[src/rtl/imem_loader_pkg.sv]
// imem_loader_pkg: shared constants, state encoding and helpers for the
// boot-time instruction-memory loader.
//   - stream/field geometry (header field size, byte lanes, checksum width)
//   - loader state encoding
//   - helper telling which states accept stream bytes
// Optional feature macro used by the loader: IMEM_LOADER_CSUM_EN.
package imem_loader_pkg;

  // Stream field geometry
  localparam int unsigned HDR_BYTES = 4;
  localparam int unsigned BYTE_W    = 8;
  localparam int unsigned WORD_W    = 32;
  localparam int unsigned LANES     = WORD_W / BYTE_W;
  localparam int unsigned CSUM_W    = 32;

  // Byte-lane counter geometry
  localparam int unsigned BCNT_W    = $clog2(HDR_BYTES);
  localparam logic [BCNT_W-1:0] FIRST_LANE = BCNT_W'(0);
  localparam logic [BCNT_W-1:0] LAST_LANE  = BCNT_W'(LANES - 1);

  // Write-pulse counter width (WE_PULSE is 1..4)
  localparam int unsigned PCNT_W    = 3;

  typedef enum logic [3:0] {
    ST_HDR_ADDR = 4'd0,
    ST_HDR_LEN  = 4'd1,
    ST_DATA     = 4'd2,
    ST_WR_SETUP = 4'd3,
    ST_WR_PULSE = 4'd4,
    ST_WR_HOLD  = 4'd5,
    ST_CSUM     = 4'd6,
    ST_DONE     = 4'd7,
    ST_ERR      = 4'd8
  } state_e;

  // States in which the loader takes bytes from the stream
  function automatic logic state_accepts(input state_e s);
    return (s == ST_HDR_ADDR) || (s == ST_HDR_LEN) ||
           (s == ST_DATA)     || (s == ST_CSUM);
  endfunction

endpackage

[src/rtl/imem_loader_asm.sv]
// imem_loader_asm: little-endian 32-bit field assembler shared by the
// address, length, data and checksum fields.
// Ports:
//   clk, rst_n        clock, async active-low reset
//   i_clr             restart the byte counter
//   i_byte_en         a stream byte transfers this cycle
//   i_byte            stream byte
//   o_word_c          assembled word, valid together with o_word_valid_c
//   o_word_valid_c    pulses on the transfer of the fourth byte
module imem_loader_asm
  import imem_loader_pkg::*;
(
  input  logic              clk,
  input  logic              rst_n,
  input  logic              i_clr,
  input  logic              i_byte_en,
  input  logic [BYTE_W-1:0] i_byte,
  output logic [WORD_W-1:0] o_word_c,
  output logic              o_word_valid_c
);

  logic [BCNT_W-1:0]        r_cnt;
  logic [WORD_W-BYTE_W-1:0] r_shift;

  // Earlier bytes sit low, so the arriving byte completes the top lane
  assign o_word_c       = {i_byte, r_shift};
  assign o_word_valid_c = i_byte_en && (r_cnt == LAST_LANE);

  // Byte counter wraps after the last lane; shift register takes bytes from the top
  always_ff @(posedge clk or negedge rst_n) begin
    if (!rst_n) begin
      r_cnt   <= FIRST_LANE;
      r_shift <= '0;
    end else if (i_clr) begin
      r_cnt   <= FIRST_LANE;
      r_shift <= '0;
    end else if (i_byte_en) begin
      r_cnt   <= r_cnt + BCNT_W'(1);
      r_shift <= {i_byte, r_shift[WORD_W-BYTE_W-1:BYTE_W]};
    end
  end

endmodule

[src/rtl/imem_loader.sv]
// imem_loader: boot-time program loader for the fetch-stage imem debug port.
// Parses {start byte-address, word count, data words[, checksum]} from a
// byte stream (all fields 32-bit little-endian), writes each word into the
// asynchronous SRAM pair with a setup / WE_PULSE-strobe / hold sequence and
// keeps the core in reset until the whole image is written.
// Optional feature: define IMEM_LOADER_CSUM_EN to require a trailing 32-bit
// checksum (sum mod 2^32 of all data words) before the core is released.
// Parameters:
//   WE_PULSE   cycles debug_imem_we is held low per word (1..4)
//   AW         word-address width of the instruction SRAM
// Ports:
//   clk, rst_n             clock, async active-low reset
//   in_valid, in_data      stream byte offer
//   in_ready               loader takes the byte this cycle
//   core_rst               fetch-stage reset; high while the loader owns imem
//   debug_imem_oe          SRAM output enable (active-low), always 1
//   debug_imem_we          SRAM write enable (active-low)
//   debug_imem_addr/data   word address / write data
//   done                   image loaded, core released
//   err                    protocol error, core stays held
module imem_loader
  import imem_loader_pkg::*;
#(
  parameter int unsigned WE_PULSE = 1,
  parameter int unsigned AW       = 16
) (
  input  logic        clk,
  input  logic        rst_n,
  input  logic        in_valid,
  input  logic [7:0]  in_data,
  output logic        in_ready,
  output logic        core_rst,
  output logic        debug_imem_oe,
  output logic        debug_imem_we,
  output logic [31:0] debug_imem_addr,
  output logic [31:0] debug_imem_data,
  output logic        done,
  output logic        err
);

  // Number of words the SRAM holds, for the overflow check
  localparam logic [32:0] WORD_SPAN = 33'(1) << AW;

  state_e              r_state;
  logic                r_in_ready;
  logic                r_core_rst;
  logic                r_we;
  logic [31:0]         r_addr;
  logic [31:0]         r_data;
  logic                r_done;
  logic                r_err;
  logic [AW-1:0]       r_ptr;
  logic [31:0]         r_remaining;
  logic [PCNT_W-1:0]   r_pulse_cnt;
`ifdef IMEM_LOADER_CSUM_EN
  logic [CSUM_W-1:0]   r_csum;
`endif

  logic                w_byte_en;
  logic                w_clr;
  logic [WORD_W-1:0]   w_word;
  logic                w_word_valid;
  logic [32:0]         w_span_end;

  assign w_byte_en  = in_valid && r_in_ready;
  assign w_clr      = (r_state == ST_DONE) || (r_state == ST_ERR);
  // 33-bit so a huge count cannot wrap past the end of memory
  assign w_span_end = 33'(r_ptr) + 33'(w_word);

  imem_loader_asm u_asm (
    .clk            (clk),
    .rst_n          (rst_n),
    .i_clr          (w_clr),
    .i_byte_en      (w_byte_en),
    .i_byte         (in_data),
    .o_word_c       (w_word),
    .o_word_valid_c (w_word_valid)
  );

  // Loader FSM; all outputs are registered alongside the state
  always_ff @(posedge clk or negedge rst_n) begin
    if (!rst_n) begin
      r_state     <= ST_HDR_ADDR;
      r_in_ready  <= 1'b0;
      r_core_rst  <= 1'b1;
      r_we        <= 1'b1;
      r_addr      <= '0;
      r_data      <= '0;
      r_done      <= 1'b0;
      r_err       <= 1'b0;
      r_ptr       <= '0;
      r_remaining <= '0;
      r_pulse_cnt <= '0;
`ifdef IMEM_LOADER_CSUM_EN
      r_csum      <= '0;
`endif
    end else begin
      case (r_state)
        ST_HDR_ADDR: begin
          r_in_ready <= 1'b1;
          if (w_word_valid) begin
            if (w_word[1:0] != 2'b00) begin
              r_state    <= ST_ERR;
              r_err      <= 1'b1;
              r_in_ready <= 1'b0;
            end else begin
              r_ptr   <= w_word[AW+1:2];
              r_state <= ST_HDR_LEN;
            end
          end
        end

        ST_HDR_LEN: begin
          if (w_word_valid) begin
            r_remaining <= w_word;
            if (w_word == 32'd0) begin
`ifdef IMEM_LOADER_CSUM_EN
              r_state    <= ST_CSUM;
`else
              r_state    <= ST_DONE;
              r_in_ready <= 1'b0;
              r_core_rst <= 1'b0;
              r_done     <= 1'b1;
`endif
            end else if (w_span_end > WORD_SPAN) begin
              r_state    <= ST_ERR;
              r_err      <= 1'b1;
              r_in_ready <= 1'b0;
            end else begin
              r_state <= ST_DATA;
            end
          end
        end

        // Address/data only change here, on the way into WR_SETUP
        ST_DATA: begin
          if (w_word_valid) begin
            r_addr     <= 32'(r_ptr);
            r_data     <= w_word;
            r_in_ready <= 1'b0;
            r_state    <= ST_WR_SETUP;
`ifdef IMEM_LOADER_CSUM_EN
            r_csum     <= r_csum + w_word;
`endif
          end
        end

        ST_WR_SETUP: begin
          r_we        <= 1'b0;
          r_pulse_cnt <= '0;
          r_state     <= ST_WR_PULSE;
        end

        ST_WR_PULSE: begin
          if (r_pulse_cnt == PCNT_W'(WE_PULSE - 1)) begin
            r_we    <= 1'b1;
            r_state <= ST_WR_HOLD;
          end else begin
            r_pulse_cnt <= r_pulse_cnt + PCNT_W'(1);
          end
        end

        // we is back high here, so releasing the core on exit is safe
        ST_WR_HOLD: begin
          r_ptr       <= r_ptr + AW'(1);
          r_remaining <= r_remaining - 32'd1;
          if (r_remaining == 32'd1) begin
`ifdef IMEM_LOADER_CSUM_EN
            r_state    <= ST_CSUM;
            r_in_ready <= 1'b1;
`else
            r_state    <= ST_DONE;
            r_core_rst <= 1'b0;
            r_done     <= 1'b1;
`endif
          end else begin
            r_state    <= ST_DATA;
            r_in_ready <= 1'b1;
          end
        end

`ifdef IMEM_LOADER_CSUM_EN
        ST_CSUM: begin
          if (w_word_valid) begin
            r_in_ready <= 1'b0;
            if (w_word == r_csum) begin
              r_state    <= ST_DONE;
              r_core_rst <= 1'b0;
              r_done     <= 1'b1;
            end else begin
              r_state <= ST_ERR;
              r_err   <= 1'b1;
            end
          end
        end
`endif

        ST_DONE: begin
          r_in_ready <= 1'b0;
        end

        ST_ERR: begin
          r_in_ready <= 1'b0;
        end

        // Unreachable encodings park in the error state with the core held
        default: begin
          r_state    <= ST_ERR;
          r_err      <= 1'b1;
          r_in_ready <= 1'b0;
          r_we       <= 1'b1;
        end
      endcase
    end
  end

  assign in_ready        = r_in_ready && state_accepts(r_state);
  assign core_rst        = r_core_rst;
  // The loader never reads the SRAM
  assign debug_imem_oe   = 1'b1;
  assign debug_imem_we   = r_we;
  assign debug_imem_addr = r_addr;
  assign debug_imem_data = r_data;
  assign done            = r_done;
  assign err             = r_err;

endmodule
[config.mk]
export PLATFORM = asap7
export DESIGN_NAME = imem_loader
export DESIGN_NICKNAME = d
export VERILOG_FILES = /design/src/rtl/imem_loader_pkg.sv /design/src/rtl/imem_loader_asm.sv /design/src/rtl/imem_loader.sv
export SDC_FILE = /design/constraint.sdc
export NUM_CORES = 1
export LEC_CHECK = 0
export CAP_MARGIN = 20
export CORE_MARGIN = 0.75
export CORE_UTILIZATION = 69
export CORNER = BC
export DETAILED_ROUTE_END_ITERATION = 10
export DONT_BUFFER_PORTS = 1
export GPL_TIMING_DRIVEN = 0
export PLACE_DENSITY = 0.94
export SLEW_MARGIN = 20
export SYNTH_ARGS = -nofsm -noshare
export SYNTH_HDL_FRONTEND = slang
export SYNTH_SLANG_ARGS = --single-unit
export TNS_END_PERCENT = 5
[constraint.sdc]
# times in ps, capacitances in fF
create_clock -name clk -period 514 [get_ports clk]
set_clock_uncertainty 15 [all_clocks]
set_input_delay 0 -clock clk [delete_from_list [all_inputs] [get_ports clk]]
set_output_delay 0 -clock clk [all_outputs]
set_load 0.5 [all_outputs]
Word-level counts from Yosys, hierarchy flattened. Index checks and enable logic that the tools add are counted.

$add $sub $neg: 5. Magnitude comparators: 1. Eq/ne operators: 23. Multiplexer cells: 44. Bitwise logic cells: 4. Reductions and logical operators: 28.

Operator list (count): $pmux 32 s2 (1); $mux 24 (2); $add 16x32->33 (1); $gt 33x17->1 const B (1); $eq 32x1->1 const B (1); $logic_not 32->1 (1); $mux 16 (2); $mux 32 (1); $pmux 16 s2 (1); $sub 32x1->32 const B (1); $mux 4 (7); $pmux 4 s7 (1); $mux 1 (19); $ne 2x2->1 const B (9); $add 16x1->16 const B (1); $eq 4x3->1 const B (4); $reduce_or 6->1 (2); $reduce_and 5->1 (2); $reduce_bool 2->1 (5); $eq 4x2->1 const B (2); $reduce_and 2->1 (4); $mux 3 (2); $ne 2x1->1 const B (3); $pmux 1 s3 (2); 19 further kinds (30).

Bits in registers: 134. Input port bits: 11. Logic and storage cells: 118.

Depth between registers and ports, before layout. Gate-level depths: netlist (run 1).

Word-level depth: 6. Gate-level depth with buffers: 12.

Modules after synthesis. A second synthesis (run 1) with hierarchy kept.

Cell total of the unflattened synthesis: 1041. Area total of the unflattened synthesis: 136.090 µm².

By module, submodules not included: imem_loader (times used 1, cells an instance 920, area each 117.617 µm²); imem_loader_asm (times used 1, cells an instance 121, area each 18.473 µm²).

Worst setup path after synthesis (run 1). No wires, ideal clock.

Path kind: reg-to-reg. Start point: register r_ptr[2]. End point: register r_in_ready. Library setup time: 15.0 ps. Data arrival time: 329.6 ps. Data required time: 484.0 ps. Setup slack: 154.3 ps. Cell stages (with the launch flop): 13. Period minus slack after synthesis: 359.7 ps. Cells stage by stage: DFFASRHQNx1 -> BUFx6f -> XNOR2x1 -> OR4x2 -> AO221x2 -> AO21x2 -> OA21x2 -> OA31x2 -> OR4x1 -> OR5x1 -> OR4x1 -> OA211x2 -> AOI21x1.

Word-level cells in the longest chain between the ends: 4.

Ends and longest elaborated chain: start: declaration (line imem_loader.sv:52) `logic [AW-1:0] r_ptr;`; start signal: assignment (line imem_loader.sv:107) `r_ptr <= w_word[AW+1:2];`; start signal: assignment (line imem_loader.sv:165) `r_ptr <= r_ptr + AW'(1);`; $add 16x32->33 (line imem_loader.sv:68) `assign w_span_end = 33'(r_ptr) + 33'(w_word);`; $gt 33x17->1 (line imem_loader.sv:125) `end else if (w_span_end > WORD_SPAN) begin`; $ne 3x3->1 (no source line); $reduce_and 5->1 (no source line); end signal: assignment (line imem_loader.sv:121) `r_in_ready <= 1'b0;`; end signal: assignment (line imem_loader.sv:128) `r_in_ready <= 1'b0;`; end signal: assignment (line imem_loader.sv:140) `r_in_ready <= 1'b0;`; end: declaration (line imem_loader.sv:45) `logic r_in_ready;`.

Every way passes these cells. A chain may end at the register's enable or synchronous reset.

Worst setup path in the final report (run 1). Same ends and word-level chain as after synthesis.

==> metrics, run 1 <==
status=complete, no violations; Max IR drop VDD=between 2000 and 2500 uV; Yosys reg bits=134; crit share post-route=0.756; TritonCTS Buffers=17; Core Region=190 um^2; M3 wire len=about 1.6 mm; Max Cap Viol=0; Post-Route WL=approximately 3.2 mm; die footprint=around 240 um^2; CTS Root Cell=BUFx4; Critical Path RT=~550 ps; # port buffers=0; WP data arrival=~420 ps; Cell Pwr Density=4860 nW/um^2; RSZ-0062 raised after global routing=false; number of global-route vias before repair=roughly 9.6k; post-place setup slack=around 140 ps; # diodes=0; minimum clock period=between 300 and 400 ps; predominant post-synthesis flop cell=DFFASRHQNx1; Routed M4 length=507 um; CTS sink cnt=134; Synth async-reset ratio=1.00; Peak Freq=about 2600 MHz; worst-margin pin slew=238 ps; # setup viols final=0; first-pass GRT wire length=4.97 mm; Clk pin slew, worst setup/hold paths=between 10 and 15 ps; Final Hold Viols=0; CTS tree=done; drt pass-1 iters=4; Filler Cells Inserted=approximately 900; fin nets=approximately 1.3k; worst skew pair latency=66 ps; drt via density=between 7 and 8; register area=roughly 50 um^2; crit-path max FO=8; Final Max Slew Viols=0; setup repair bufs after CTS=0; Cell variety after synth=43; total track usage=0.170; Leak=between 90 and 100 nW; critical path launch point type=flop; die width=approximately 15 um; I/O pin total=between 80 and 90; CTS Hold Bufs=between 60 and 70; Syn Inst Count=1009; clk buf depth=2; setup TNS=0 ps; CP Capture Type=flop; Worst Hold Class=in -> reg; starting density of the core=0.695; share of layout cells above drive strength 1=0.336; Die H=around 15 um; critical path type=reg -> reg; Cell Rows=51; Avg Synthesized Cell Area=between 0.1 and 0.15 um^2; Detailed Place HPWL=approximately 2.1 mm; yosys synthesis warning count=1; DR iter-0 viols=290; most common cell after layout, fill and taps aside=BUFx2; Syn Std Cell Area=around 130 um^2; total grt overflow=0; fin worst setup slack=about 130 ps; Syn-to-layout area delta=15.1%; multi-input logic area=a little under 70 um^2; ANT nets after route=0; post-synthesis sequential area ratio=0.384; max-slew headroom at the worst pin=0.257; most frequent cells in the layout=BUFx2 (155), TIEHIx1 (135), DFFASRHQNx1 (134), INVx1 (130), NAND2x1 (92); gpl congestion=0.619; wire per inst=2.36 um; drt drc=0; via count=about 11k; pin count of the biggest net entering global routing=around 140; H-tree levels=4; wl on M2=a little over 900 um
area by class of cell:
cell class,count,area share
Buffer,98,0.0485
Clock buffer,22,0.0286
Clock inverter,9,0.00526
Inverter,130,0.0373
Multi-Input combinational cell,645,0.449
Sequential cell,134,0.333
Tap cell,102,0.0195
Tie cell,151,0.0434
Timing Repair Buffer,67,0.0350
flip-flops by register name, summed over array words and instances (netlist names):
name,flops
r_remaining,32
debug_imem_data,32
core_rst,1
u_asm.r_cnt,2
u_asm.r_shift,24
debug_imem_we,1
debug_imem_addr,16
done,1
err,1
r_state,4
r_in_ready,1
r_ptr,16
r_pulse_cnt,3
logic make-up after synthesis:
logic type / Yosys count / synth area share
buffers and inverters: 228 / 0.0988
AO/OA/AOI/OAI: 313 / 0.268
other: 2 / 0.000661
flip-flops: 134 / 0.384
XOR/XNOR: 32 / 0.0390
adder cells (fa/ha/maj): 6 / 0.00595
AND/OR/NAND/NOR: 294 / 0.204
synthesized netlist by cell type, types with 2 or more instances:
master / count / area [um^2]
AND2x2: 28 / 2.45
AND3x1: 32 / 2.80
AND4x1: 24 / 2.45
AND5x1: 9 / 1.05
AO211x2: 2 / 0.467
AO21x1: 80 / 7.00
AO221x1: 11 / 1.60
AO32x1: 5 / 0.583
AOI211x1: 6 / 1.05
AOI21x1: 21 / 2.45
AOI22x1: 8 / 1.17
BUFx2: 91 / 6.63
BUFx3: 4 / 0.350
BUFx6f: 2 / 0.292
DFFASRHQNx1: 134 / 50.8
INVx1: 130 / 5.69
MAJx2: 6 / 0.787
NAND2x1: 92 / 8.05
NOR2x1: 32 / 2.80
NOR3x1: 3 / 0.481
OA211x2: 43 / 5.02
OA21x2: 86 / 8.78
OA222x2: 4 / 0.700
OA22x2: 4 / 0.583
OA31x2: 2 / 0.437
OA33x2: 2 / 0.292
OAI21x1: 15 / 1.75
OAI22x1: 20 / 2.92
OR2x2: 15 / 1.31
OR3x1: 35 / 3.06
OR4x1: 16 / 1.63
OR5x1: 7 / 0.816
XNOR2x1: 2 / 0.350
XNOR2x2: 15 / 2.41
XOR2x2: 15 / 2.41
worst max-delay path, stage by stage (launching register included):
cell	delay, ps
DFFASRHQNx1	42
BUFx6f	19
XNOR2x1	23
OR4x2	42
AO221x2	33
AO21x2	26
OA21x2	26
OA31x2	19
OR4x1	26
OR5x1	27
OR4x1	34
OA211x2	26
AOI21x1	10
layer usage:
metal / global-route usage / up-vias / part of all wire
M7: 0 / - / 0
M6: 0 / 0 / 0
M5: 0.0550 / 0 / 0.045
M4: 0.0417 / 145 / 0.16
M3: 0.363 / 1123 / 0.51
M2: 0.374 / 5664 / 0.28
M1: - / 3781 / -
path summary, 6_finish.rpt:
check	slack, ps	cells after the start	from	to
worst max register to register	126	12	r_ptr[2]$_DFFE_PN0P_	r_in_ready$_DFFE_PN0P_
max in group asynchronous	343	9	rst_n	debug_imem_data[20]$_DFFE_PN0P_
worst min register to register	26	1	core_rst$_DFFE_PN1P_	core_rst$_DFFE_PN1P_
worst max-delay path	126	12	r_ptr[2]$_DFFE_PN0P_	r_in_ready$_DFFE_PN0P_
worst min-delay path	3	7	in_data[4]	debug_imem_data[28]$_DFFE_PN0P_
min in group asynchronous	6	8	rst_n	debug_imem_data[3]$_DFFE_PN0P_
where the power goes:
group          switching [mW]  total (mW)  internal (mW)  leakage [nW]
Sequential                  0       0.281          0.281          15.6
Combinational          0.0275      0.0406         0.0130          77.1
Clock                   0.172       0.419          0.247          4.72
stage by stage:
stage / area, um^2 / utilization / instances / power [mW] / hold WS (ps)
6_report: 152 / 0.800 / 1358 / 0.740 / 3.46
4_1_cts: 152 / 0.798 / 1355 / 0.736 / 1.45
2_1_floorplan: 139 / - / 1158 / 0.306 / -40.8
5_1_grt: 152 / 0.800 / 1358 / 0.753 / 3.50
3_3_place_gp: 142 / 0.745 / 1260 / 0.307 / -23.9
3_5_place_dp: 142 / 0.745 / 1260 / 0.307 / -24.0
Power figures use the tool's default switching activity.
==> run 2, diff against run 1 <==
Settings changed: CORE_UTILIZATION 69 to 58, PLACE_DENSITY 0.94 to 0.85.
Clock period 514 ps to 325 ps, I/O delays scaled along.
==> metrics, run 2 (synthesis gave the netlist of run 1 again) <==
crit-path max FO=8 (unchanged); Util after Layout=0.690 (was 0.800); crit share post-route=1.12 (was 0.756); post-place setup slack=-44.8 ps (was 136 ps); # port buffers=0 (unchanged); most common cell after layout, fill and taps aside=BUFx2 (unchanged); CP delay by family, top=simple AND/OR/NAND/NOR gates (was compound AO/OA/AOI/OAI gates); gpl congestion=0.633 (was 0.619); status=finished, violations left (was complete, no violations); register area=50.8 um^2 (unchanged); Worst Hold Class=in -> reg (unchanged); CTS tree=done (unchanged); CTS Root Cell=BUFx4 (unchanged); I/O pin total=81 (unchanged); pin count of the biggest net entering global routing=135 (unchanged); total track usage=0.141 (was 0.170); Syn-to-layout area delta=16.7% (was 15.1%); WP data arrival=398 ps (was 422 ps); ANT nets after route=0 (unchanged); Detailed Place HPWL=2.17 mm (was 2.12 mm); Core Region=224 um^2 (was 190 um^2); critical path's slowest cell=DFFASRHQNx1 (unchanged); starting density of the core=0.592 (was 0.695); CP Capture Type=flop (unchanged); CP bufs+invs=1 (unchanged); multi-input logic area=69.0 um^2 (was 68.4 um^2); DR iter-0 viols=294 (was 290); Max IR drop VDD=3930 uV (was 2230 uV); Leak=99.7 nW (was 97.4 nW); fin nets=1265 (was 1255); worst-margin pin slew=201 ps (was 238 ps); worst skew pair latency=66 ps (about the same); via count=10.7k (about the same); first-pass GRT wire length=4.97 mm (about the same); CTS sink cnt=134 (unchanged); Clk pin slew, worst setup/hold paths=13 ps (was 14 ps); CP max stage delay=39 ps (was 42 ps); die footprint=276 um^2 (was 236 um^2); Post-Route WL=3.25 mm (was 3.21 mm); setup TNS=-233 ps (was 0 ps); max-slew headroom at the worst pin=0.373 (was 0.257); Die H=16.6 um (was 15.3 um); drt pass-1 iters=4 (unchanged); drt via density=7.74 (was 7.89); total grt overflow=0 (unchanged); wire per inst=2.36 um (about the same); critical path launch point type=flop (unchanged); drt drc=0 (unchanged); # diodes=0 (unchanged); share of layout cells above drive strength 1=0.348 (was 0.336); Total Power=1.15 mW (was 740 uW); minimum clock period=366 ps (was 388 ps); most frequent cells in the layout=BUFx2 (153), TIEHIx1 (135), DFFASRHQNx1 (134), INVx1 (130), NAND2x1 (91) (was BUFx2 (155), TIEHIx1 (135), DFFASRHQNx1 (134), INVx1 (130), NAND2x1 (92)); TritonCTS Buffers=17 (unchanged); Critical Path RT=357 ps (was 547 ps); RSZ-0062 raised after global routing=true (was false); Final Max Slew Viols=0 (unchanged); WHS=1.59 ps (was 3.46 ps); # setup viols final=12 (was 0); Max Cap Viol=0 (unchanged); clk buf depth=2 (unchanged); Filler Cells Inserted=1104 (was 882); Cell Rows=55 (was 51); Peak Freq=2740 MHz (was 2570 MHz); worst reg-to-reg setup slack=-41 ps (was 126 ps); number of global-route vias before repair=9433 (was 9614); critical-path cell list=BUFx2, XNOR2x2, OR4x1, OR3x1, AO21x1, NAND2x1, AOI22x1, OR4x1, OR5x1, OR4x1, OA211x2, AOI21x1 (was BUFx6f, XNOR2x1, OR4x2, AO221x2, AO21x2, OA21x2, OA31x2, OR4x1, OR5x1, OR4x1, OA211x2, AOI21x1); fin worst setup slack=-40.6 ps (was 126 ps); H-tree levels=4 (unchanged); die width=16.6 um (was 15.3 um); violated checks=negative setup slack; critical path type=reg -> reg (unchanged); Critical Path Most Common Cell=OR4x1 (unchanged); Final Hold Viols=0 (unchanged); Cell Pwr Density=7460 nW/um^2 (was 4860 nW/um^2)
## run 2: cell types whose count changed in the layout (fill, tap and decap cells not counted), sizes merged
cell     previous run  this run
INV               139       141
CKINVDC             0         1
BUF               187       195
## run 2: power breakdown
part           internal, mW  leakage (nW)  switching [mW]
registers             0.444          15.6               0
clock network         0.355          4.52           0.290
logic                0.0212          79.6          0.0433
total                 0.820          99.7           0.333
## run 2: metrics by stage
step,instances,cell area (um^2)
after floorplan,1158,139
after global placement,1268,142
after detailed placement,1268,142
after CTS,1374,154
after global routing,1377,154
final,1377,154
## run 2: final timing paths
kind	start	to	depth (start not counted)
max	u_asm.r_shift[13]$_DFFE_PN0P_	r_in_ready$_DFFE_PN0P_	12
min	in_data[4]	r_state[1]$_DFFE_PN0P_	6
max reg2reg	u_asm.r_shift[13]$_DFFE_PN0P_	r_in_ready$_DFFE_PN0P_	12
min reg2reg	r_in_ready$_DFFE_PN0P_	r_in_ready$_DFFE_PN0P_	1
max in group asynchronous	rst_n	core_rst$_DFFE_PN1P_	9
min in group asynchronous	rst_n	debug_imem_data[16]$_DFFE_PN0P_	8
## run 2: layout make-up
class	instances	area share
multi-input combinational	645	0.447
sequential	134	0.329
buffer	98	0.0498
tie	151	0.0428
timing repair buffer	77	0.0402
inverter	130	0.0368
clock buffer	20	0.0249
tap	110	0.0208
clock inverter	12	0.00878
## run 2: worst register-to-register path, stage by stage (launching register included)
cell         delay, ps
DFFASRHQNx1         39
BUFx2               26
XNOR2x2             34
OR4x1               30
OR3x1               24
AO21x1              27
NAND2x1             22
AOI22x1             13
OR4x1               27
OR5x1               26
OR4x1               30
OA211x2             26
AOI21x1              9
## run 2: metal layers
layer / vias up / track usage / routed length (um)
M7: - / 0 / 0
M6: 0 / 0 / 0
M5: 0 / 0.0284 / 81
M4: 92 / 0.0316 / 460
M3: 925 / 0.301 / 1670
M2: 5832 / 0.326 / 1030
M1: 3804 / - / -
## run 2: repair_timing
action | CTS | global route
endpoints found under the hold margin | 185 | 44
pin swaps | 15 | 3
hold buffers | 63 | 2
gates cloned | 1 | 0
endpoints found under the setup margin | 14 | 13
setup buffers | 10 | 0
==> run 3, diff against run 2 <==
Settings changed: PLACE_DENSITY 0.85 to 0.79, RECOVER_POWER set to 50.
==> metrics, run 3 (synthesis gave the netlist of run 1 again) <==
violated checks=max-capacitance violations, max-slew violations, negative setup slack (was negative setup slack); TritonCTS Buffers=17 (unchanged); number of global-route vias before repair=9385 (was 9433); via count=10.8k (was 10.7k); ANT nets after route=0 (unchanged); H-tree levels=4 (unchanged); Worst Hold Class=in -> reg (unchanged); max-slew headroom at the worst pin=-0.540 (was 0.373); starting density of the core=0.592 (unchanged); post-route cell area=156 um^2 (was 154 um^2); CTS tree=done (unchanged); Placed Area=142 um^2 (unchanged); DR iter-0 viols=240 (was 294); crit-path max FO=9 (was 8); die footprint=276 um^2 (unchanged); Non-Filler Instances=1385 (was 1377); Cells after DPL=1268 (unchanged); Post-Route WL=3.25 mm (about the same); part of the power in registers=0.389 (was 0.385); die width=16.6 um (unchanged); CP Capture Type=flop (unchanged); Leak=101 nW (was 99.7 nW); Total Power=1.15 mW (about the same); Final Max Slew Viols=135 (was 0); fin nets=1273 (was 1265); Max IR drop VDD=4290 uV (was 3930 uV); Switching Fraction=0.302 (was 0.289); pin count of the biggest net entering global routing=135 (unchanged); WHS=1.52 ps (was 1.59 ps); P_sw=347 uW (was 333 uW); Critical Path RT=358 ps (was 357 ps); CTS sink cnt=134 (unchanged); post-place setup slack=-44.9 ps (was -44.8 ps); WP data arrival=397 ps (was 398 ps); Peak Freq=2750 MHz (was 2740 MHz); minimum clock period=364 ps (was 366 ps); Clock Power Share=0.557 (was 0.559); Syn-to-layout area delta=17.5% (was 16.7%); critical path launch point type=flop (unchanged); Util after Layout=0.695 (was 0.690); fin worst setup slack=-39.1 ps (was -40.6 ps); drt drc=0 (unchanged); # port buffers=0 (unchanged); share of layout cells above drive strength 1=0.352 (was 0.348); worst skew pair latency=64 ps (was 66 ps); wire per inst=2.35 um (was 2.36 um); first-pass GRT wire length=4.97 mm (unchanged); drt pass-1 iters=4 (unchanged); most common cell after layout, fill and taps aside=BUFx2 (unchanged); # setup viols final=9 (was 12); Max Cap Viol=1 (was 0); Die H=16.6 um (unchanged); Detailed Place HPWL=2.17 mm (about the same); total grt overflow=0 (unchanged); drt via density=7.79 (was 7.74); # diodes=0 (unchanged); Core Region=224 um^2 (unchanged); I/O pin total=81 (unchanged); Combinational Power Share=0.054 (was 0.056); gpl congestion=0.636 (was 0.633); critical path type=reg -> reg (unchanged); P_int=802 uW (was 820 uW); worst reg-to-reg setup slack=-39 ps (was -41 ps); CTS Root Cell=BUFx4 (unchanged); Cell Pwr Density=7380 nW/um^2 (was 7460 nW/um^2); Cell Rows=55 (unchanged); worst-margin pin slew=493 ps (was 201 ps); setup TNS=-211 ps (was -233 ps); status=finished, violations left (unchanged); clk buf depth=2 (unchanged); total track usage=0.141 (about the same); RSZ-0062 raised after global routing=true (unchanged); most frequent cells in the layout=BUFx2 (150), TIEHIx1 (135), DFFASRHQNx1 (134), INVx1 (130), NAND2x1 (91) (was BUFx2 (153), TIEHIx1 (135), DFFASRHQNx1 (134), INVx1 (130), NAND2x1 (91)); Final Hold Viols=0 (unchanged); Clk pin slew, worst setup/hold paths=14 ps (was 13 ps); crit share post-route=1.12 (about the same)
## run 3: power by group through the flow
stage	clock, mW	combinational, mW	sequential, mW
2_1_floorplan	0	0.0302	0.454
3_3_place_gp	0	0.0322	0.454
3_5_place_dp	0	0.0322	0.454
4_1_cts	0.637	0.0610	0.444
5_1_grt	0.659	0.0660	0.447
6_report	0.640	0.0623	0.447
## run 3: final timing paths
path	startpoint	end	cells past startpoint
max in group asynchronous	rst_n	core_rst$_DFFE_PN1P_	7
worst min register to register	r_in_ready$_DFFE_PN0P_	r_in_ready$_DFFE_PN0P_	1
worst max-delay path	u_asm.r_shift[1]$_DFFE_PN0P_	r_in_ready$_DFFE_PN0P_	12
worst min-delay path	in_data[4]	r_state[1]$_DFFE_PN0P_	7
min in group asynchronous	rst_n	debug_imem_data[18]$_DFFE_PN0P_	7
worst max register to register	u_asm.r_shift[1]$_DFFE_PN0P_	r_in_ready$_DFFE_PN0P_	12
## run 3: timing repair
item / CTS / global route
endpoints found under the hold margin: 185 / 7
cloned: 0 / 0
endpoints found under the setup margin: 14 / 13
pin swaps: 13 / 10
setup buffers: 14 / 6
hold buffers: 64 / 1
## run 3: critical path, cell delays in order, from the launching register on
cell and delay (ps):
DFFASRHQNx1 42, BUFx6f 19, OA22x2 20, OR4x2 33, AO221x2 32, AO21x2 23, OA21x2 24, OA31x2 18
OR4x1 26, OR5x1 27, OR4x1 30, OA211x2 26, AOI21x1 9
## run 3: layout make-up
class	instances	area, um^2
plain buffers	98	7.79
clock buffers	18	3.54
clock inverters	14	2.22
fillers	1161	68.2
inverters	130	5.69
multi-input cells	645	69.1
flip-flops and latches	134	50.8
well taps	110	3.21
tie cells	151	6.60
repair buffers	85	6.65
## run 3: routing by layer
metal | part of all wire | wire length (um) | global-route usage | vias to the layer above
M7 | 0 | 0 | 0 | -
M6 | 0 | 0 | 0 | 0
M5 | 0.029 | 94 | 0.0335 | 2
M4 | 0.14 | 445 | 0.0339 | 109
M3 | 0.51 | 1660 | 0.295 | 941
M2 | 0.32 | 1050 | 0.327 | 5917
M1 | - | - | - | 3820
